**src/rtl/mmio_uart_responder.sv**
```systemverilog
// MMIO responder for the CPU I/O window: an 8N1 UART with a transmit FIFO,
// a single-byte receive holding register and a programmable baud divisor.
module mmio_uart_responder #(
   parameter int TX_DEPTH    = 16,
   parameter int DEFAULT_DIV = 868
) (
   input  logic        clk,
   input  logic        rstn,
   input  logic [7:0]  io_addr,
   input  logic [31:0] io_dout,
   output logic [31:0] io_din,
   input  logic        io_we,
   input  logic        io_rd,
   output logic        uart_tx,
   input  logic        uart_rx
);

   localparam int AW          = (TX_DEPTH > 1) ? $clog2(TX_DEPTH) : 1;
   localparam int CW          = AW + 1;
   localparam int SYNC_STAGES = 2;

   localparam logic [7:0] ADDR_TX_DATA  = 8'h00;
   localparam logic [7:0] ADDR_TX_STAT  = 8'h04;
   localparam logic [7:0] ADDR_RX_DATA  = 8'h08;
   localparam logic [7:0] ADDR_RX_STAT  = 8'h0C;
   localparam logic [7:0] ADDR_BAUD_DIV = 8'h10;

   typedef enum logic [1:0] {TX_IDLE, TX_START, TX_DATA, TX_STOP} tx_state_t;
   typedef enum logic [1:0] {RX_IDLE, RX_START, RX_DATA, RX_STOP} rx_state_t;

   logic unused_dout_hi;
   assign unused_dout_hi = ^io_dout[31:16];

   // Access decode
   logic wr_tx, wr_div, rd_txstat, rd_rxdata, rd_rxstat;
   assign wr_tx     = io_we && (io_addr == ADDR_TX_DATA);
   assign wr_div    = io_we && (io_addr == ADDR_BAUD_DIV);
   assign rd_txstat = io_rd && (io_addr == ADDR_TX_STAT);
   assign rd_rxdata = io_rd && (io_addr == ADDR_RX_DATA);
   assign rd_rxstat = io_rd && (io_addr == ADDR_RX_STAT);

   logic [15:0] div_reg;

   always_ff @(posedge clk or negedge rstn) begin
      if (!rstn) begin
         div_reg <= 16'(DEFAULT_DIV);
      end else if (wr_div) begin
         div_reg <= (io_dout[15:0] < 16'd4) ? 16'd4 : io_dout[15:0];
      end
   end

   // ---------------- TX FIFO ----------------
   logic [7:0]    fifo_mem [TX_DEPTH];
   logic [AW-1:0] wr_ptr_reg, rd_ptr_reg;
   logic [CW-1:0] count_reg, count_next;
   logic          pop, push_ok, fifo_empty, fifo_ready;

   assign fifo_empty = (count_reg == '0);
   assign fifo_ready = (count_reg < CW'(TX_DEPTH));
   // A full FIFO still takes a byte when the transmitter frees a slot this cycle
   assign push_ok    = wr_tx && (fifo_ready || pop);

   always_ff @(posedge clk) begin
      if (push_ok) fifo_mem[wr_ptr_reg] <= io_dout[7:0];
   end

   always_comb begin
      count_next = count_reg;
      case ({push_ok, pop})
         2'b10:   count_next = count_reg + CW'(1);
         2'b01:   count_next = count_reg - CW'(1);
         default: count_next = count_reg;
      endcase
   end

   always_ff @(posedge clk or negedge rstn) begin
      if (!rstn) begin
         wr_ptr_reg <= '0;
         rd_ptr_reg <= '0;
         count_reg  <= '0;
      end else begin
         if (push_ok) wr_ptr_reg <= wr_ptr_reg + AW'(1);
         if (pop)     rd_ptr_reg <= rd_ptr_reg + AW'(1);
         count_reg <= count_next;
      end
   end

   // ---------------- TX FSM ----------------
   tx_state_t   tx_state_reg, tx_state_next;
   logic [15:0] tx_timer_reg, tx_timer_next;
   logic [2:0]  tx_bit_reg, tx_bit_next;
   logic [7:0]  tx_shift_reg, tx_shift_next;
   logic        tx_out_reg, tx_out_next;
   logic        tx_bit_end;

   assign tx_bit_end = (tx_timer_reg == 16'd0);

   always_comb begin
      tx_state_next = tx_state_reg;
      tx_timer_next = tx_timer_reg;
      tx_bit_next   = tx_bit_reg;
      tx_shift_next = tx_shift_reg;
      tx_out_next   = tx_out_reg;
      pop           = 1'b0;
      case (tx_state_reg)
         TX_IDLE: begin
            tx_out_next = 1'b1;
            if (!fifo_empty) begin
               pop           = 1'b1;
               tx_shift_next = fifo_mem[rd_ptr_reg];
               tx_timer_next = div_reg - 16'd1;
               tx_state_next = TX_START;
               tx_out_next   = 1'b0;
            end
         end
         TX_START: begin
            if (tx_bit_end) begin
               tx_state_next = TX_DATA;
               tx_timer_next = div_reg - 16'd1;
               tx_bit_next   = 3'd0;
               tx_out_next   = tx_shift_reg[0];
            end else begin
               tx_timer_next = tx_timer_reg - 16'd1;
            end
         end
         TX_DATA: begin
            if (tx_bit_end) begin
               tx_timer_next = div_reg - 16'd1;
               if (tx_bit_reg == 3'd7) begin
                  tx_state_next = TX_STOP;
                  tx_out_next   = 1'b1;
               end else begin
                  tx_bit_next   = tx_bit_reg + 3'd1;
                  tx_shift_next = {1'b0, tx_shift_reg[7:1]};
                  tx_out_next   = tx_shift_reg[1];
               end
            end else begin
               tx_timer_next = tx_timer_reg - 16'd1;
            end
         end
         TX_STOP: begin
            if (tx_bit_end) begin
               // Chain straight into the next start bit when more data waits
               if (!fifo_empty) begin
                  pop           = 1'b1;
                  tx_shift_next = fifo_mem[rd_ptr_reg];
                  tx_timer_next = div_reg - 16'd1;
                  tx_state_next = TX_START;
                  tx_out_next   = 1'b0;
               end else begin
                  tx_state_next = TX_IDLE;
                  tx_out_next   = 1'b1;
               end
            end else begin
               tx_timer_next = tx_timer_reg - 16'd1;
            end
         end
         default: tx_state_next = TX_IDLE;
      endcase
   end

   always_ff @(posedge clk or negedge rstn) begin
      if (!rstn) begin
         tx_state_reg <= TX_IDLE;
         tx_timer_reg <= '0;
         tx_bit_reg   <= '0;
         tx_shift_reg <= '0;
         tx_out_reg   <= 1'b1;
      end else begin
         tx_state_reg <= tx_state_next;
         tx_timer_reg <= tx_timer_next;
         tx_bit_reg   <= tx_bit_next;
         tx_shift_reg <= tx_shift_next;
         tx_out_reg   <= tx_out_next;
      end
   end

   assign uart_tx = tx_out_reg;

   // ---------------- RX synchronizer ----------------
   logic [SYNC_STAGES-1:0] rx_sync_reg;
   logic                   rx_s;

   genvar gi;
   generate
      for (gi = 0; gi < SYNC_STAGES; gi++) begin : g_sync
         if (gi == 0) begin : g_first
            always_ff @(posedge clk or negedge rstn) begin
               if (!rstn) rx_sync_reg[gi] <= 1'b1;
               else       rx_sync_reg[gi] <= uart_rx;
            end
         end else begin : g_rest
            always_ff @(posedge clk or negedge rstn) begin
               if (!rstn) rx_sync_reg[gi] <= 1'b1;
               else       rx_sync_reg[gi] <= rx_sync_reg[gi-1];
            end
         end
      end
   endgenerate

   assign rx_s = rx_sync_reg[SYNC_STAGES-1];

   // ---------------- RX FSM ----------------
   rx_state_t   rx_state_reg, rx_state_next;
   logic [15:0] rx_timer_reg, rx_timer_next;
   logic [2:0]  rx_bit_reg, rx_bit_next;
   logic [7:0]  rx_shift_reg, rx_shift_next;
   logic        rx_load, rx_frame_err, rx_sample;

   assign rx_sample = (rx_timer_reg == 16'd0);

   always_comb begin
      rx_state_next = rx_state_reg;
      rx_timer_next = rx_timer_reg;
      rx_bit_next   = rx_bit_reg;
      rx_shift_next = rx_shift_reg;
      rx_load       = 1'b0;
      rx_frame_err  = 1'b0;
      case (rx_state_reg)
         RX_IDLE: begin
            if (!rx_s) begin
               rx_state_next = RX_START;
               rx_timer_next = (div_reg >> 1) - 16'd1;
            end
         end
         RX_START: begin
            if (rx_sample) begin
               rx_state_next = rx_s ? RX_IDLE : RX_DATA;
               rx_timer_next = div_reg - 16'd1;
               rx_bit_next   = 3'd0;
            end else begin
               rx_timer_next = rx_timer_reg - 16'd1;
            end
         end
         RX_DATA: begin
            if (rx_sample) begin
               rx_shift_next = {rx_s, rx_shift_reg[7:1]};
               rx_timer_next = div_reg - 16'd1;
               if (rx_bit_reg == 3'd7) rx_state_next = RX_STOP;
               else                    rx_bit_next   = rx_bit_reg + 3'd1;
            end else begin
               rx_timer_next = rx_timer_reg - 16'd1;
            end
         end
         RX_STOP: begin
            if (rx_sample) begin
               rx_state_next = RX_IDLE;
               rx_load       = rx_s;
               rx_frame_err  = !rx_s;
            end else begin
               rx_timer_next = rx_timer_reg - 16'd1;
            end
         end
         default: rx_state_next = RX_IDLE;
      endcase
   end

   // ---------------- Status flags ----------------
   logic [7:0] rx_byte_reg;
   logic       rx_valid_reg, rx_ovr_reg, rx_ferr_reg, tx_ovf_reg;
   logic       rx_valid_next, rx_ovr_next, rx_ferr_next, tx_ovf_next;

   // Set wins over a same-cycle clearing read; a byte landing during an
   // RX_DATA read replaces the one being read without counting as overrun.
   always_comb begin
      rx_valid_next = rx_load | (rx_valid_reg & ~rd_rxdata);
      rx_ovr_next   = (rx_load & rx_valid_reg & ~rd_rxdata) | (rx_ovr_reg & ~rd_rxstat);
      rx_ferr_next  = rx_frame_err | (rx_ferr_reg & ~rd_rxstat);
      tx_ovf_next   = (wr_tx & ~push_ok) | (tx_ovf_reg & ~rd_txstat);
   end

   always_ff @(posedge clk or negedge rstn) begin
      if (!rstn) begin
         rx_state_reg <= RX_IDLE;
         rx_timer_reg <= '0;
         rx_bit_reg   <= '0;
         rx_shift_reg <= '0;
         rx_byte_reg  <= '0;
         rx_valid_reg <= 1'b0;
         rx_ovr_reg   <= 1'b0;
         rx_ferr_reg  <= 1'b0;
         tx_ovf_reg   <= 1'b0;
      end else begin
         rx_state_reg <= rx_state_next;
         rx_timer_reg <= rx_timer_next;
         rx_bit_reg   <= rx_bit_next;
         rx_shift_reg <= rx_shift_next;
         if (rx_load) rx_byte_reg <= rx_shift_reg;
         rx_valid_reg <= rx_valid_next;
         rx_ovr_reg   <= rx_ovr_next;
         rx_ferr_reg  <= rx_ferr_next;
         tx_ovf_reg   <= tx_ovf_next;
      end
   end

   // ---------------- Read mux ----------------
   logic tx_busy;
   assign tx_busy = (tx_state_reg != TX_IDLE) || !fifo_empty;

   always_comb begin
      io_din = 32'h0;
      case (io_addr)
         ADDR_TX_STAT:  io_din = {22'h0, 6'(count_reg), 1'b0, tx_ovf_reg, tx_busy, fifo_ready};
         ADDR_RX_DATA:  io_din = {24'h0, rx_byte_reg};
         ADDR_RX_STAT:  io_din = {29'h0, rx_ferr_reg, rx_ovr_reg, rx_valid_reg};
         ADDR_BAUD_DIV: io_din = {16'h0, div_reg};
         default:       io_din = 32'h0;
      endcase
   end

endmodule

```
**config.mk**
```make
export PLATFORM = ihp-sg13g2
export DESIGN_NAME = mmio_uart_responder
export DESIGN_NICKNAME = d
export VERILOG_FILES = /design/src/rtl/mmio_uart_responder.sv
export SDC_FILE = /design/constraint.sdc
export NUM_CORES = 1
export LEC_CHECK = 0
export ABC_AREA = 1
export ABC_CLOCK_PERIOD_IN_PS = 2000
export BUFFER_PORTS_ARGS = -buffer_cell sg13g2_buf_2
export CAP_MARGIN = 5
export CORE_MARGIN = 20
export CORE_UTILIZATION = 40
export DETAILED_ROUTE_END_ITERATION = 8
export GPL_TIMING_DRIVEN = 0
export HOLD_SLACK_MARGIN = 0.03
export SETUP_SLACK_MARGIN = 0.02
export SYNTH_ARGS = -nofsm -noshare
export SYNTH_HDL_FRONTEND = slang
export SYNTH_SLANG_ARGS = --single-unit
```
**constraint.sdc**
```tcl
create_clock -name clk -period 2 [get_ports clk]
set_clock_uncertainty 0.15 [all_clocks]
set_input_delay 0 -clock clk [delete_from_list [all_inputs] [get_ports clk]]
set_output_delay 0 -clock clk [all_outputs]
set_load 0.01 [all_outputs]
```
==> After elaboration in Yosys (flattened, before gate mapping) <==
Memories as Yosys holds them, arrays and structs flattened.
Index checks and enable logic that the tools add are counted.
{ "totals": {"in_bits": 45, "output_inout_bits": 33, "elab_cells": 159, "n_memories": 1, "ramBits": 128, "regBits": 102} }
{ "op_classes": {"bitwise_logic": 15, "muxes": 53, "eq_ne": 27, "magnitude_cmp": 2, "reduce_logical": 31, "n_addsub": 10} }
{ "mem_list": {"columns": ["name", "depth", "width", "rd", "rd_ports_with_merged_regs", "wr", "line", "rtl"], "rows": [
  ["fifo_mem", 16, 8, 1, 0, 1, "53", "logic [7:0] fifo_mem [TX_DEPTH];"]
]} }
{ "ops": {"columns": ["op", "count"], "rows": [
  ["16-bit 2-to-1 mux", 7],
  ["16-bit case mux with 3 select lines", 2],
  ["16-bit case mux with 4 select lines", 1],
  ["16-bit by 1-bit subtractor with 16-bit output (second input constant)", 3],
  ["16-bit logical NOT", 2],
  ["8-bit 2-to-1 mux", 4],
  ["2-bit != test (second input constant)", 13],
  ["8-bit case mux with 3 select lines", 1],
  ["2-bit 2-to-1 mux", 11],
  ["3-bit 2-to-1 mux", 6],
  ["8-bit by 4-bit equality test with 1-bit output (second input constant)", 2],
  ["16-bit by 3-bit < comparator with 1-bit output (second input constant)", 1],
  ["2-bit case mux with 4 select lines", 2],
  ["15-bit by 1-bit subtractor with 16-bit output (second input constant)", 1],
  ["1-bit 2-to-1 mux", 14],
  ["3-bit case mux with 2 select lines", 2],
  ["4-bit AND reduction", 3],
  ["2-bit equality test (second input constant)", 5],
  ["5-bit case mux with 2 select lines", 1],
  ["5-bit AND reduction", 2],
  ["4-bit by 1-bit adder with 4-bit output (second input constant)", 2],
  ["8-bit by 3-bit equality test with 1-bit output (second input constant)", 1],
  ["8-bit by 5-bit equality test with 1-bit output (second input constant)", 1],
  ["8-bit logical NOT", 1],
  ["other kinds (21)", 50]
]} }

==> Longest topological paths before layout <==
Gate-level depths: netlist of run 1.
{ "logic_depth": {"word_depth": 9, "ltp_mapped": 19, "depth_no_buf": 19} }

==> Worst setup path after synthesis of run 1 <==
OpenSTA, ideal clock, no wires.
{ "synth_path": {"kind": "register to register", "startpoint": "reg tx_timer_reg[0]", "endpoint": "mem fifo_mem[5][4]", "period_less_slack_ns": 2.211, "t_required_ns": 1.722, "slack_ns": -0.211, "stages_incl_launch_ff": 18, "t_arrival_ns": 1.933, "setup_time_ns": 0.128, "path_cell_list": "dfrbpq_1 nor2_2 nand4_1 nor3_2 nand4_1 nor3_2 nand4_1 buf_4 nand2_2 nand2_2 nand2_2 nand2_2 inv_2 buf_8 nand3_1 buf_2 buf_4 o21ai_1"} }
{ "synth_via": {"elab_chain_cells": 7} }
{ "synth_rtl": {"columns": ["element", "line", "rtl"], "rows": [
  ["start, declared", "90", "logic [15:0] tx_timer_reg, tx_timer_next;"],
  ["start signal, assigned", "171", "tx_timer_reg <= tx_timer_next;"],
  ["16-bit logical NOT", "96", "assign tx_bit_end = (tx_timer_reg == 16'd0);"],
  ["1-bit 2-to-1 mux", "142", "if (tx_bit_end) begin"],
  ["1-bit case mux with 2 select lines", "105", "case (tx_state_reg)"],
  ["1-bit logical OR", "61", "assign push_ok = wr_tx && (fifo_ready || pop);"],
  ["1-bit logical AND", "61", null],
  ["1-bit 2-to-1 mux", "64", "if (push_ok) fifo_mem[wr_ptr_reg] <= io_dout[7:0];"],
  ["1-bit 2-to-1 mux (not written as such)", "64", null],
  ["end, declared", "53", null]
]} }
Every way passes these cells.

==> Worst setup path after layout of run 1 <==
{ "layout_path": {"startpoint": "reg tx_timer_reg[1]", "endpoint": "mem fifo_mem[2][6]"} }
Same word-level chain as after synthesis.

==> run_summary.xml, run 1 <==
<?xml version="1.0" encoding="UTF-8"?>
<metrics>
  <group name="pwr">
    <metric name="power.sequential.fraction" unit="">0.544</metric>
    <metric name="clock_network_power_share" unit="">0.334</metric>
    <metric name="power.density" unit="nW/um2">409</metric>
    <metric name="intPower" unit="mW">9.86</metric>
    <metric name="total_power" unit="mW">12.2</metric>
    <metric name="vdd_ir_drop_max" unit="uV">10100</metric>
    <metric name="power.static_leakage" unit="nW">1720</metric>
    <metric name="comb_power_share" unit="">0.123</metric>
    <metric name="power_switching_share" unit="">0.193</metric>
    <metric name="net-switching-power" unit="mW">2.36</metric>
  </group>
  <group name="setup_path">
    <metric name="crit_path_frequent_cell" unit="">nand2_2</metric>
    <metric name="path_buf_inv" unit="">8</metric>
    <metric name="crit_slowest_cell" unit="">dfrbpq_2</metric>
    <metric name="cp.arrival" unit="ns">2.44</metric>
    <metric name="path_class" unit="">reg2reg</metric>
    <metric name="max_stage_delay" unit="ns">0.19</metric>
    <metric name="worst_path_dominant_cell_family" unit="">simple AND/OR/NAND/NOR gates</metric>
    <metric name="cp_cell_sequence" unit="">nor2_2 -&gt; nand4_1 -&gt; buf_4 -&gt; nor3_2 -&gt; nand4_1 -&gt; nor3_2 -&gt; nand4_1 -&gt; buf_4 -&gt; nand2_2 -&gt; nand2_2 -&gt; nand2_2 -&gt; nand2_2 -&gt; inv_4 -&gt; buf_8 -&gt; buf_16 -&gt; nand3_1 -&gt; buf_2 -&gt; buf_8 -&gt; buf_16 -&gt; o21ai_1</metric>
    <metric name="startpoint_type_of_the_worst_setup_path" unit="">flip-flop</metric>
    <metric name="critPathCaptureType" unit="">flip-flop</metric>
    <metric name="timing.critical_path.fanout_max" unit="">8</metric>
    <metric name="cp.required" unit="ns">2.01</metric>
  </group>
  <group name="finish">
    <metric name="number_of_nets_in_the_finished_design" unit="">2070</metric>
    <metric name="largest_reg_flops" unit="">128</metric>
    <metric name="largest_register_by_flop_count" unit="">fifo_mem</metric>
    <metric name="final_design_area_no_fill" unit="um2">29900</metric>
    <metric name="drive_gt1_frac" unit="">0.169</metric>
    <metric name="seqCellArea" unit="um2">11300</metric>
    <metric name="nFillCells" unit="">2909</metric>
    <metric name="antenna-diode-count" unit="">0</metric>
    <metric name="flow.area_growth_from_synthesis" unit="%">36.3</metric>
    <metric name="multi_input_comb_area" unit="um2">9350</metric>
  </group>
  <group name="min_path">
    <metric name="min_path_type" unit="">reg2reg</metric>
  </group>
  <group name="floorplanning">
    <metric name="row_count" unit="">61</metric>
    <metric name="start_util" unit="">0.407</metric>
    <metric name="die_width" unit="um">274</metric>
    <metric name="number_of_top_level_pins" unit="">78</metric>
    <metric name="dieArea" unit="um2">75200</metric>
    <metric name="taps" unit="">0</metric>
    <metric name="fp.coreArea" unit="um2">53900</metric>
    <metric name="die_height" unit="um">274</metric>
  </group>
  <group name="yosys">
    <metric name="synth.cell_area" unit="um2">21900</metric>
    <metric name="ys_warnings" unit="">1</metric>
    <metric name="synth.lib_cells_used.distinct" unit="">33</metric>
    <metric name="netlist_instances" unit="">1487</metric>
    <metric name="syn_area_per_cell" unit="um2">14.8</metric>
    <metric name="synth_seq_cells" unit="">230</metric>
    <metric name="synth_seq_area_share" unit="">0.514</metric>
  </group>
  <group name="placement">
    <metric name="dpl_cell_area" unit="um2">24300</metric>
    <metric name="dp_worst_setup_slack" unit="ns">-1.32</metric>
    <metric name="dp_hpwl" unit="mm">38.5</metric>
    <metric name="gp_congestion" unit="">0.463</metric>
    <metric name="io_buffer_count" unit="">45</metric>
  </group>
  <group name="global_routing">
    <metric name="globalRoute.totalOverflow" unit="">0</metric>
    <metric name="grt_pass1_wl" unit="mm">82.0</metric>
    <metric name="antenna_found_initial" unit="">0</metric>
    <metric name="global_route.usage.total" unit="">0.0932</metric>
    <metric name="first_global_vias" unit="">11700</metric>
    <metric name="grt_max_degree" unit="">9</metric>
  </group>
  <group name="timing">
    <metric name="hold_viol" unit="">0</metric>
    <metric name="slew-limit-headroom" unit="">0.821</metric>
    <metric name="min_period" unit="ns">2.43</metric>
    <metric name="timing.final.max_slew_violations" unit="">0</metric>
    <metric name="drv_fanout" unit="">0</metric>
    <metric name="rsz_0062_raised_after_global_routing" unit="">yes</metric>
    <metric name="timing.final.crit_share" unit="">1.22</metric>
    <metric name="layout_setup_ws" unit="ns">-0.433</metric>
    <metric name="fmax" unit="MHz">411</metric>
    <metric name="max_slew.worst_pin.slew" unit="ns">0.448</metric>
    <metric name="timing.final.setup_violations" unit="">183</metric>
  </group>
  <group name="flow_run">
    <metric name="maxCapViolations" unit="">0</metric>
  </group>
  <group name="drt">
    <metric name="first_iter_violations" unit="">843</metric>
    <metric name="drt_pass1_iterations" unit="">5</metric>
    <metric name="via_count" unit="">12200</metric>
    <metric name="drc" unit="">0</metric>
    <metric name="avgRoutedWirePerCell" unit="um">27.4</metric>
    <metric name="drt_wl_total" unit="mm">55.6</metric>
    <metric name="route.detailed.vias_per_inst" unit="">6.04</metric>
    <metric name="drt.antenna.violating_nets" unit="">0</metric>
  </group>
  <group name="cts">
    <metric name="root_buffer_cell" unit="">buf_8</metric>
    <metric name="clock_latency" unit="ns">0.30</metric>
    <metric name="clock_tree_from_tritoncts" unit="">built</metric>
    <metric name="number_of_buffers_inserted_during_clock_tree_synthesis" unit="">38</metric>
    <metric name="clock_tree.buffer_depth" unit="">3</metric>
    <metric name="cts.sink_count" unit="">230</metric>
    <metric name="path_clk_slew" unit="ns">0.03</metric>
    <metric name="clock_tree.htree_level_count" unit="">3</metric>
  </group>
  <group name="outcome">
    <metric name="outcome" unit="">finished, violations left</metric>
    <metric name="violated_checks" unit="">negative setup slack</metric>
  </group>
</metrics>
[worst paths after layout]
check                      slack, ns  depth (start not counted)       startpoint               end
max in group asynchronous       0.92                          5             rstn  tx_timer_reg[15]
max                            -0.43                         20  tx_timer_reg[1]    fifo_mem[2][6]
min                             0.05                          0   rx_sync_reg[0]              rx_s
min in group asynchronous       0.13                          3             rstn   tx_timer_reg[4]
max reg2reg                    -0.43                         20  tx_timer_reg[1]    fifo_mem[2][6]
min reg2reg                     0.05                          0   rx_sync_reg[0]              rx_s
[metal layers]
metal   track usage  routed length, um  part of all wire
Metal3        0.139              22600              0.41
Metal2        0.240              29200              0.52
Metal4      0.00558               3820             0.069
Metal5            0                 32           0.00058
[synth_stat cells (all sizes together)]
library cell | count | area [um2]
buf | 105 | 905
a22oi | 44 | 477
inv | 136 | 748
or3 | 1 | 12.7
mux2 | 4 | 72.6
xor2 | 2 | 29.0
tiehi | 1 | 7.26
xnor2 | 30 | 435
nor2b | 11 | 99.8
a21o | 7 | 88.9
o21ai | 232 | 2100
nor4 | 5 | 54.4
nand3b | 1 | 12.7
nand4 | 12 | 131
or2 | 2 | 18.1
nand3 | 108 | 980
tielo | 1 | 7.26
nor2 | 76 | 573
a221oi | 7 | 102
nand2 | 298 | 2200
dfrbpq | 230 | 11300
a21oi | 75 | 680
nand2b | 74 | 671
and2 | 6 | 54.4
nor3 | 19 | 201
[area by class of cell]
class | instances | area share
Clock inverter | 1 | 0.000243
Sequential cell | 230 | 0.377
Buffer | 104 | 0.0423
Inverter | 136 | 0.0268
Timing Repair Buffer | 357 | 0.150
Clock buffer | 41 | 0.0556
Tie cell | 144 | 0.0349
Multi-Input combinational cell | 1014 | 0.313
[power by group through the flow]
stage               Clock [mW]  Sequential (mW)  Combinational (mW)
floorplan                    0             6.66               0.790
global placement             0             6.68                1.01
detailed placement           0             6.68                1.07
CTS                       4.08             6.63                1.27
global route              4.26             6.66                1.63
finish                    4.08             6.64                1.50
[stage by stage]
stage / std cells / setup TNS (ns) / hold slack (ns) / utilization
global placement: 1674 / -117.89 / -0.0372 / 0.440
global route: 2027 / -82.71 / 0.0530 / 0.555
detailed placement: 1759 / -183.19 / -0.0387 / 0.452
finish: 2027 / -54.75 / 0.0470 / 0.555
floorplan: 1629 / -23.36 / -0.0992 / -
CTS: 1992 / -58.59 / 0.0411 / 0.541
[repair_timing]
item | 4_1_cts | 5_1_grt
endpoints found under the hold margin | 67 | 1
hold buffers | 37 | 2
gates resized for setup | 196 | 101
setup endpoints to repair | 212 | 227
pin swaps | 40 | 51
setup buffers | 176 | 61
[kinds of logic (layout without fill, tap and decap cells)]
family          after synthesis  in the layout  synth area share
other cells                   2            144          0.000662
buf+inv                     241            639            0.0754
simple gates                613            613             0.228
flops                       230            230             0.514
mux                           4              4           0.00331
xor+xnor                     32             32            0.0212
compound gates              365            365             0.157
[layout by cell type (no fill, tap or decap), types with 5 or more instances in the layout]
cell,count
nor3_2,10
nand3_1,108
a221oi_1,7
buf_16,57
a21o_1,7
nand4_1,12
nor2_1,50
nor3_1,9
nor2b_1,10
nand2_1,250
buf_8,61
tielo,16
buf_4,16
inv_4,6
a21oi_1,62
buf_1,245
nand2b_1,73
dlygate4sd3_1,38
xnor2_1,30
dfrbpq_1,225
nand2_2,48
a22oi_1,44
and2_1,5
inv_1,120
a21oi_2,13
buf_2,85
dfrbpq_2,5
nor2_2,26
o21ai_1,232
inv_2,10
tiehi,128
No activity file was read; power rests on OpenSTA's default activity.
==> run 2, diff against run 1 <==
BUFFER_PORTS_ARGS = default   (was -buffer_cell sg13g2_buf_2)
DONT_BUFFER_PORTS = 1   (was default)
==> run 2 against run 1 <==
The run ends with max-fanout violations, negative setup slack unresolved. Wire length is 1.5% higher. Die area stayed put. Worst setup slack worse by 0.055 ns. Critical path depth increased by 1. Highest routed layer is now Metal4. Largest power group unchanged. Count of clock-buffer cells in the layout did not move. First-iteration DRC count is 4.2% higher. Sequential cell count did not move. Hold slack lost 0.0069 ns.
==> run_summary.xml, run 2 (synthesis results as in run 1) <==
<?xml version="1.0" encoding="UTF-8"?>
<metrics>
  <group name="outcome">
    <metric name="outcome" unit="">finished, violations left</metric>
    <metric name="violated_checks" unit="">max-fanout violations, negative setup slack</metric>
  </group>
  <group name="drt">
    <metric name="drt_pass1_iterations" unit="">5</metric>
    <metric name="metal4RoutedLength" unit="mm">4.59</metric>
    <metric name="drt_wl_total" unit="mm">56.5</metric>
    <metric name="drc" unit="">0</metric>
    <metric name="avgRoutedWirePerCell" unit="um">28.4</metric>
    <metric name="first_iter_violations" unit="">878</metric>
    <metric name="drt.antenna.violating_nets" unit="">0</metric>
    <metric name="dr_wl_metal3" unit="mm">22.4</metric>
    <metric name="via_count" unit="">12200</metric>
    <metric name="route.detailed.vias_per_inst" unit="">6.12</metric>
    <metric name="wl_metal2" unit="mm">29.4</metric>
  </group>
  <group name="timing">
    <metric name="timing.final.crit_share" unit="">1.24</metric>
    <metric name="timing.final.setup_violations" unit="">186</metric>
    <metric name="drv_fanout" unit="">1</metric>
    <metric name="final.hold.worst_slack" unit="ns">0.0401</metric>
    <metric name="hold_viol" unit="">0</metric>
    <metric name="slew-limit-headroom" unit="">0.819</metric>
    <metric name="layout_setup_ws" unit="ns">-0.488</metric>
    <metric name="fmax" unit="MHz">402</metric>
    <metric name="rsz_0062_raised_after_global_routing" unit="">yes</metric>
    <metric name="timing.final.max_slew_violations" unit="">0</metric>
    <metric name="tns" unit="ns">-62.56</metric>
    <metric name="min_period" unit="ns">2.49</metric>
    <metric name="max_slew.worst_pin.slew" unit="ns">0.454</metric>
  </group>
  <group name="cts">
    <metric name="clock_tree_from_tritoncts" unit="">built</metric>
    <metric name="cts.sink_count" unit="">230</metric>
    <metric name="clock_tree.htree_level_count" unit="">3</metric>
    <metric name="clock_tree.buffer_depth" unit="">3</metric>
    <metric name="path_clk_slew" unit="ns">0.03</metric>
    <metric name="clock_latency" unit="ns">0.29</metric>
    <metric name="root_buffer_cell" unit="">buf_8</metric>
    <metric name="number_of_buffers_inserted_during_clock_tree_synthesis" unit="">38</metric>
  </group>
  <group name="placement">
    <metric name="dp_hpwl" unit="mm">37.4</metric>
    <metric name="gp_congestion" unit="">0.484</metric>
    <metric name="io_buffer_count" unit="">0</metric>
  </group>
  <group name="floorplanning">
    <metric name="die_width" unit="um">274</metric>
    <metric name="taps" unit="">0</metric>
    <metric name="die_height" unit="um">274</metric>
    <metric name="fp.coreArea" unit="um2">53900</metric>
    <metric name="dieArea" unit="um2">75200</metric>
    <metric name="number_of_top_level_pins" unit="">78</metric>
    <metric name="row_count" unit="">61</metric>
    <metric name="start_util" unit="">0.407</metric>
  </group>
  <group name="finish">
    <metric name="largest_reg_flops" unit="">128</metric>
    <metric name="drive_gt1_frac" unit="">0.155</metric>
    <metric name="number_of_nets_in_the_finished_design" unit="">2030</metric>
    <metric name="leading_cell_types_in_the_layout_fill_and_taps_excluded" unit="">nand2_1, buf_1, o21ai_1</metric>
    <metric name="antenna-diode-count" unit="">0</metric>
    <metric name="flow.area_growth_from_synthesis" unit="%">35.3</metric>
    <metric name="largest_register_by_flop_count" unit="">fifo_mem</metric>
    <metric name="most_common_library_cell_in_the_layout_ignoring_fill_and_taps" unit="">nand2_1</metric>
  </group>
  <group name="setup_path">
    <metric name="startpoint_type_of_the_worst_setup_path" unit="">flip-flop</metric>
    <metric name="timing.critical_path.fanout_max" unit="">4</metric>
    <metric name="timing.critical_path.to" unit="">rx_timer_reg[13]</metric>
    <metric name="cp.required" unit="ns">2.01</metric>
    <metric name="cp.arrival" unit="ns">2.50</metric>
    <metric name="critical_path.startpoint" unit="">rx_timer_reg[1]</metric>
    <metric name="critPathCaptureType" unit="">flip-flop</metric>
    <metric name="timing.rr.start" unit="">rx_timer_reg[1]</metric>
    <metric name="rr_worst_depth" unit="">21</metric>
    <metric name="path_class" unit="">reg2reg</metric>
    <metric name="endpoint_of_the_worst_register_to_register_path" unit="">rx_timer_reg[13]</metric>
    <metric name="r2r_setup_slack" unit="ns">-0.49</metric>
  </group>
  <group name="global_routing">
    <metric name="globalRoute.totalOverflow" unit="">0</metric>
    <metric name="first_global_vias" unit="">11800</metric>
    <metric name="grt_max_degree" unit="">103</metric>
    <metric name="global_route.usage.total" unit="">0.0957</metric>
    <metric name="grt_pass1_wl" unit="mm">84.3</metric>
    <metric name="antenna_found_initial" unit="">0</metric>
  </group>
  <group name="min_path">
    <metric name="min_path_type" unit="">reg2reg</metric>
    <metric name="hold_depth" unit="">0</metric>
  </group>
  <group name="pwr">
    <metric name="vdd_ir_drop_max" unit="uV">6160</metric>
    <metric name="power.static_leakage" unit="nW">1740</metric>
    <metric name="power.density" unit="nW/um2">414</metric>
  </group>
  <group name="flow_run">
    <metric name="maxCapViolations" unit="">0</metric>
  </group>
</metrics>
-- run 2: cell count changes in the layout (fill, tap and decap cells not counted), moves of 3 or more --
cell and change:
nand2_1 -6, buf_4 +6, nor3_2 -3, buf_2 -48
nand2_2 +6, nor3_1 +3, buf_1 -11, dlygate4sd3_1 +9
buf_8 +6
-- run 2: per-stage QoR --
step	utilization	setup slack, ns	power, mW	std cells	area [um2]
finish	0.551	-0.488	12.3	1988	29700
global route	0.551	-0.640	12.6	1988	29700
CTS	0.538	-0.471	12.1	1973	29000
detailed placement	0.442	-1.31	7.69	1696	23800
global placement	0.432	-0.825	7.64	1629	23300
floorplan	-	-0.210	7.45	1629	23300
-- run 2: worst min path at each step --
stage,from,endpoint,slack (ns)
final,rx_sync_reg[0],rx_s,0.04
after global routing,io_dout[10],div_reg[10],0.04
after CTS,rstn,rx_timer_reg[10],-0.34
after detailed placement,uart_rx,rx_sync_reg[0],-0.1
after global placement,uart_rx,rx_sync_reg[0],-0.1
after floorplan,uart_rx,rx_sync_reg[0],-0.1
-- run 2: cell type report --
class / count / area [um2]
Buffer: 103 / 1260
Tie cell: 144 / 1050
Sequential cell: 230 / 11300
Clock buffer: 41 / 1660
Clock inverter: 2 / 10.9
Timing Repair Buffer: 318 / 4280
Inverter: 136 / 791
Fill cell: 2866 / 24200
Multi-Input combinational cell: 1014 / 9350
-- run 2: repair_timing --
item,in CTS,in global routing
endpoints found under the hold margin,181,103
setup endpoints to repair,212,226
pin swaps,47,45
gates resized for setup,195,107
setup buffers,198,50
hold buffers,45,4
-- run 2: power breakdown --
part | switching, mW | total (mW) | internal, mW
Clock | 1.42 | 4.08 | 2.65
Sequential | 0.115 | 6.64 | 6.53
Combinational | 0.870 | 1.56 | 0.695
-- run 2: critical path: stages (launching register included) --
cell      delay [ns]
dfrbpq_2        0.18
nor2_2          0.06
nand3_1         0.12
nor2_2          0.09
buf_2           0.09
nand3_1         0.12
nand2b_2        0.15
nor2_2          0.08
nand2_2         0.07
nor2_2          0.08
nand4_1         0.16
buf_2           0.13
nor2_2          0.08
nand2_2         0.10
buf_2           0.10
nor3_2          0.09
buf_2           0.12
buf_1           0.07
a22oi_1         0.07
o21ai_1         0.09
nand2_1         0.09
o21ai_1         0.05
-- run 2: metal layers --
metal,vias to the layer above,GRT usage,share of wire
Metal4,0,0.00876,0.081
Metal2,5590,0.247,0.52
Metal5,-,0,0
Metal3,592,0.139,0.40
Metal1,5979,-,-
==> run 3, diff against run 2 <==
ABC_CLOCK_PERIOD_IN_PS = 2130   (was 2000)
clock period = 2.13 ns   (was 2 ns; I/O delays follow)
==> run 3 against run 2 <==
The flow still finishes with violations (max-fanout violations, negative setup slack). Count of clock-buffer cells in the layout stayed put. Global-route usage hardly changed. Combinational power shrank 9%. Critical path type unchanged.
==> run_summary.xml, run 3 (synthesis results as in run 1) <==
<?xml version="1.0" encoding="UTF-8"?>
<metrics>
  <group name="drt">
    <metric name="avgRoutedWirePerCell" unit="um">28.6</metric>
    <metric name="drc" unit="">0</metric>
    <metric name="maxUsedRoutingLayer" unit="">Metal5</metric>
    <metric name="metal4RoutedLength" unit="mm">4.25</metric>
    <metric name="via_count" unit="">12100</metric>
    <metric name="wl_metal2" unit="mm">29.2</metric>
    <metric name="route.detailed.vias_per_inst" unit="">6.16</metric>
    <metric name="drt_pass1_iterations" unit="">5</metric>
    <metric name="drt_wl_total" unit="mm">56.3</metric>
    <metric name="first_iter_violations" unit="">736</metric>
    <metric name="dr_wl_metal3" unit="mm">22.8</metric>
    <metric name="drt.antenna.violating_nets" unit="">0</metric>
  </group>
  <group name="cts">
    <metric name="cts.sink_count" unit="">230</metric>
    <metric name="number_of_buffers_inserted_during_clock_tree_synthesis" unit="">38</metric>
    <metric name="clock_tree.buffer_depth" unit="">3</metric>
    <metric name="path_clk_slew" unit="ns">0.03</metric>
    <metric name="clock_latency" unit="ns">0.30</metric>
    <metric name="clock_tree.htree_level_count" unit="">3</metric>
    <metric name="root_buffer_cell" unit="">buf_8</metric>
    <metric name="clock_tree_from_tritoncts" unit="">built</metric>
  </group>
  <group name="setup_path">
    <metric name="cp.required" unit="ns">2.16</metric>
    <metric name="max_stage_delay" unit="ns">0.18</metric>
    <metric name="cp_cell_sequence" unit="">inv_1 -&gt; nand3_1 -&gt; buf_2 -&gt; nor2_2 -&gt; buf_2 -&gt; nand3_1 -&gt; nand2b_2 -&gt; nor2_2 -&gt; nand2_2 -&gt; nor2_2 -&gt; nand4_1 -&gt; buf_2 -&gt; nor2_2 -&gt; nand2_2 -&gt; buf_8 -&gt; nand2_2 -&gt; nand2_2 -&gt; buf_1 -&gt; buf_1 -&gt; o21ai_1 -&gt; a21oi_2 -&gt; a21o_1</metric>
    <metric name="critPathCaptureType" unit="">flip-flop</metric>
    <metric name="rr_worst_depth" unit="">22</metric>
    <metric name="path_class" unit="">reg2reg</metric>
    <metric name="cp.arrival" unit="ns">2.51</metric>
    <metric name="cp_num_cells" unit="">22</metric>
    <metric name="startpoint_type_of_the_worst_setup_path" unit="">flip-flop</metric>
    <metric name="timing.rr.start" unit="">rx_timer_reg[3]</metric>
    <metric name="worst_path_dominant_cell_family" unit="">simple AND/OR/NAND/NOR gates</metric>
    <metric name="timing.critical_path.fanout_max" unit="">4</metric>
    <metric name="path_buf_inv" unit="">7</metric>
    <metric name="critical_path.startpoint" unit="">rx_timer_reg[3]</metric>
    <metric name="crit_slowest_cell" unit="">dfrbpq_1</metric>
  </group>
  <group name="pwr">
    <metric name="power.density" unit="nW/um2">389</metric>
    <metric name="power.sequential.fraction" unit="">0.543</metric>
    <metric name="net-switching-power" unit="mW">2.24</metric>
    <metric name="power_switching_share" unit="">0.195</metric>
    <metric name="clock_network_power_share" unit="">0.333</metric>
    <metric name="intPower" unit="mW">9.25</metric>
    <metric name="vdd_ir_drop_max" unit="uV">17600</metric>
    <metric name="power.static_leakage" unit="nW">1750</metric>
    <metric name="comb_power_share" unit="">0.124</metric>
  </group>
  <group name="finish">
    <metric name="most_common_library_cell_in_the_layout_ignoring_fill_and_taps" unit="">nand2_1</metric>
    <metric name="stdcell_count" unit="">1969</metric>
    <metric name="largest_register_by_flop_count" unit="">fifo_mem</metric>
    <metric name="finish.utilization" unit="">0.547</metric>
    <metric name="nFillCells" unit="">2868</metric>
    <metric name="number_of_nets_in_the_finished_design" unit="">2012</metric>
    <metric name="antenna-diode-count" unit="">0</metric>
    <metric name="largest_reg_flops" unit="">128</metric>
    <metric name="flow.area_growth_from_synthesis" unit="%">34.5</metric>
    <metric name="drive_gt1_frac" unit="">0.144</metric>
    <metric name="leading_cell_types_in_the_layout_fill_and_taps_excluded" unit="">nand2_1, o21ai_1, dfrbpq_1</metric>
  </group>
  <group name="timing">
    <metric name="drv_fanout" unit="">1</metric>
    <metric name="rsz_0062_raised_after_global_routing" unit="">yes</metric>
    <metric name="tns" unit="ns">-38.85</metric>
    <metric name="hold_viol" unit="">0</metric>
    <metric name="timing.final.setup_violations" unit="">182</metric>
    <metric name="timing.final.max_slew_violations" unit="">0</metric>
    <metric name="max_slew.worst_pin.slew" unit="ns">0.468</metric>
    <metric name="layout_setup_ws" unit="ns">-0.348</metric>
    <metric name="min_period" unit="ns">2.48</metric>
    <metric name="fmax" unit="MHz">404</metric>
    <metric name="slew-limit-headroom" unit="">0.813</metric>
    <metric name="timing.final.crit_share" unit="">1.16</metric>
  </group>
  <group name="placement">
    <metric name="dp_hpwl" unit="mm">37.5</metric>
    <metric name="gp_congestion" unit="">0.495</metric>
    <metric name="placed_cells" unit="">1696</metric>
    <metric name="dp_worst_setup_slack" unit="ns">-1.18</metric>
    <metric name="io_buffer_count" unit="">0</metric>
  </group>
  <group name="floorplanning">
    <metric name="row_count" unit="">61</metric>
    <metric name="die_width" unit="um">274</metric>
    <metric name="number_of_top_level_pins" unit="">78</metric>
    <metric name="die_height" unit="um">274</metric>
    <metric name="dieArea" unit="um2">75200</metric>
    <metric name="fp.coreArea" unit="um2">53900</metric>
    <metric name="taps" unit="">0</metric>
    <metric name="start_util" unit="">0.407</metric>
  </group>
  <group name="min_path">
    <metric name="min_path_type" unit="">in2reg</metric>
    <metric name="timing.hold.worst.start" unit="">io_addr[0]</metric>
    <metric name="hold_depth" unit="">7</metric>
  </group>
  <group name="global_routing">
    <metric name="grt_max_degree" unit="">103</metric>
    <metric name="first_global_vias" unit="">11800</metric>
    <metric name="global_route.usage.total" unit="">0.0953</metric>
    <metric name="globalRoute.totalOverflow" unit="">0</metric>
    <metric name="antenna_found_initial" unit="">0</metric>
    <metric name="grt_pass1_wl" unit="mm">83.9</metric>
  </group>
  <group name="outcome">
    <metric name="violated_checks" unit="">max-fanout violations, negative setup slack</metric>
    <metric name="outcome" unit="">finished, violations left</metric>
  </group>
  <group name="flow_run">
    <metric name="maxCapViolations" unit="">0</metric>
  </group>
</metrics>
run 3: cell count changes in the layout (fill, tap and decap cells not counted), moves of 3 or more:
cell / previous run / this run
a21oi_1: 63 / 69
a21oi_2: 12 / 6
buf_1: 234 / 225
buf_16: 55 / 60
buf_4: 22 / 16
buf_8: 67 / 63
dlygate4sd3_1: 47 / 42
inv_4: 6 / 3
nand2_1: 244 / 252
nand2_2: 54 / 46
nor2_1: 49 / 54
nor2_2: 27 / 22
run 3: final cells by class:
class	instances	area [um2]	share of cell area
flip-flops and latches	230	11300	0.382
multi-input cells	1014	9280	0.315
repair buffers	298	4180	0.142
clock buffers	41	1660	0.0564
plain buffers	105	1260	0.0428
tie cells	144	1050	0.0354
inverters	136	789	0.0268
clock inverters	1	7.26	0.000246
run 3: worst paths after layout:
path,slack [ns],end
hold reg to reg,0.05,rx_s
setup reg to reg,-0.35,rx_timer_reg[4]
min in group asynchronous,0.33,rx_timer_reg[10]
max in group asynchronous,1.44,tx_bit_reg[1]
setup / recovery,-0.35,rx_timer_reg[4]
hold / removal,0.02,wr_ptr_reg[0]
run 3: worst register-to-register path, stage by stage, from the launching register on:
cell and delay [ns]:
dfrbpq_1 0.18, inv_1 0.06, nand3_1 0.11, buf_2 0.10, nor2_2 0.06, buf_2 0.09, nand3_1 0.10, nand2b_2 0.15
nor2_2 0.07, nand2_2 0.06, nor2_2 0.07, nand4_1 0.13, buf_2 0.12, nor2_2 0.08, nand2_2 0.12, buf_8 0.11
nand2_2 0.03, nand2_2 0.10, buf_1 0.11, buf_1 0.08, o21ai_1 0.06, a21oi_2 0.09, a21o_1 0.13
run 3: layer usage:
| layer | track usage | vias to the layer above |
|---|---|---|
| Metal1 | - | 5933 |
| Metal2 | 0.244 | 5656 |
| Metal3 | 0.140 | 539 |
| Metal4 | 0.00956 | 6 |
| Metal5 | 0 | - |
run 3: per-stage QoR:
step	hold slack, ns	power (mW)	cell area [um2]
2_1_floorplan	-0.0992	6.92	23100
3_3_place_gp	-0.0954	7.11	23100
3_5_place_dp	-0.0940	7.16	23600
4_1_cts	-0.341	11.2	28900
5_1_grt	0.0560	11.8	29500
6_report	0.0226	11.5	29500
run 3: power groups by stage:
stage	Sequential (mW)	Clock (mW)	Combinational [mW]
2_1_floorplan	6.25	0	0.675
3_3_place_gp	6.27	0	0.840
3_5_place_dp	6.27	0	0.887
4_1_cts	6.23	3.82	1.19
5_1_grt	6.25	3.99	1.55
6_report	6.24	3.83	1.42
run 3: repair_timing:
item / CTS / global route
hold buffers: 42 / 2
setup endpoints to repair: 212 / 215
gates resized for setup: 220 / 88
pin swaps: 45 / 49
setup buffers: 208 / 40
hold endpoints to repair: 176 / 102
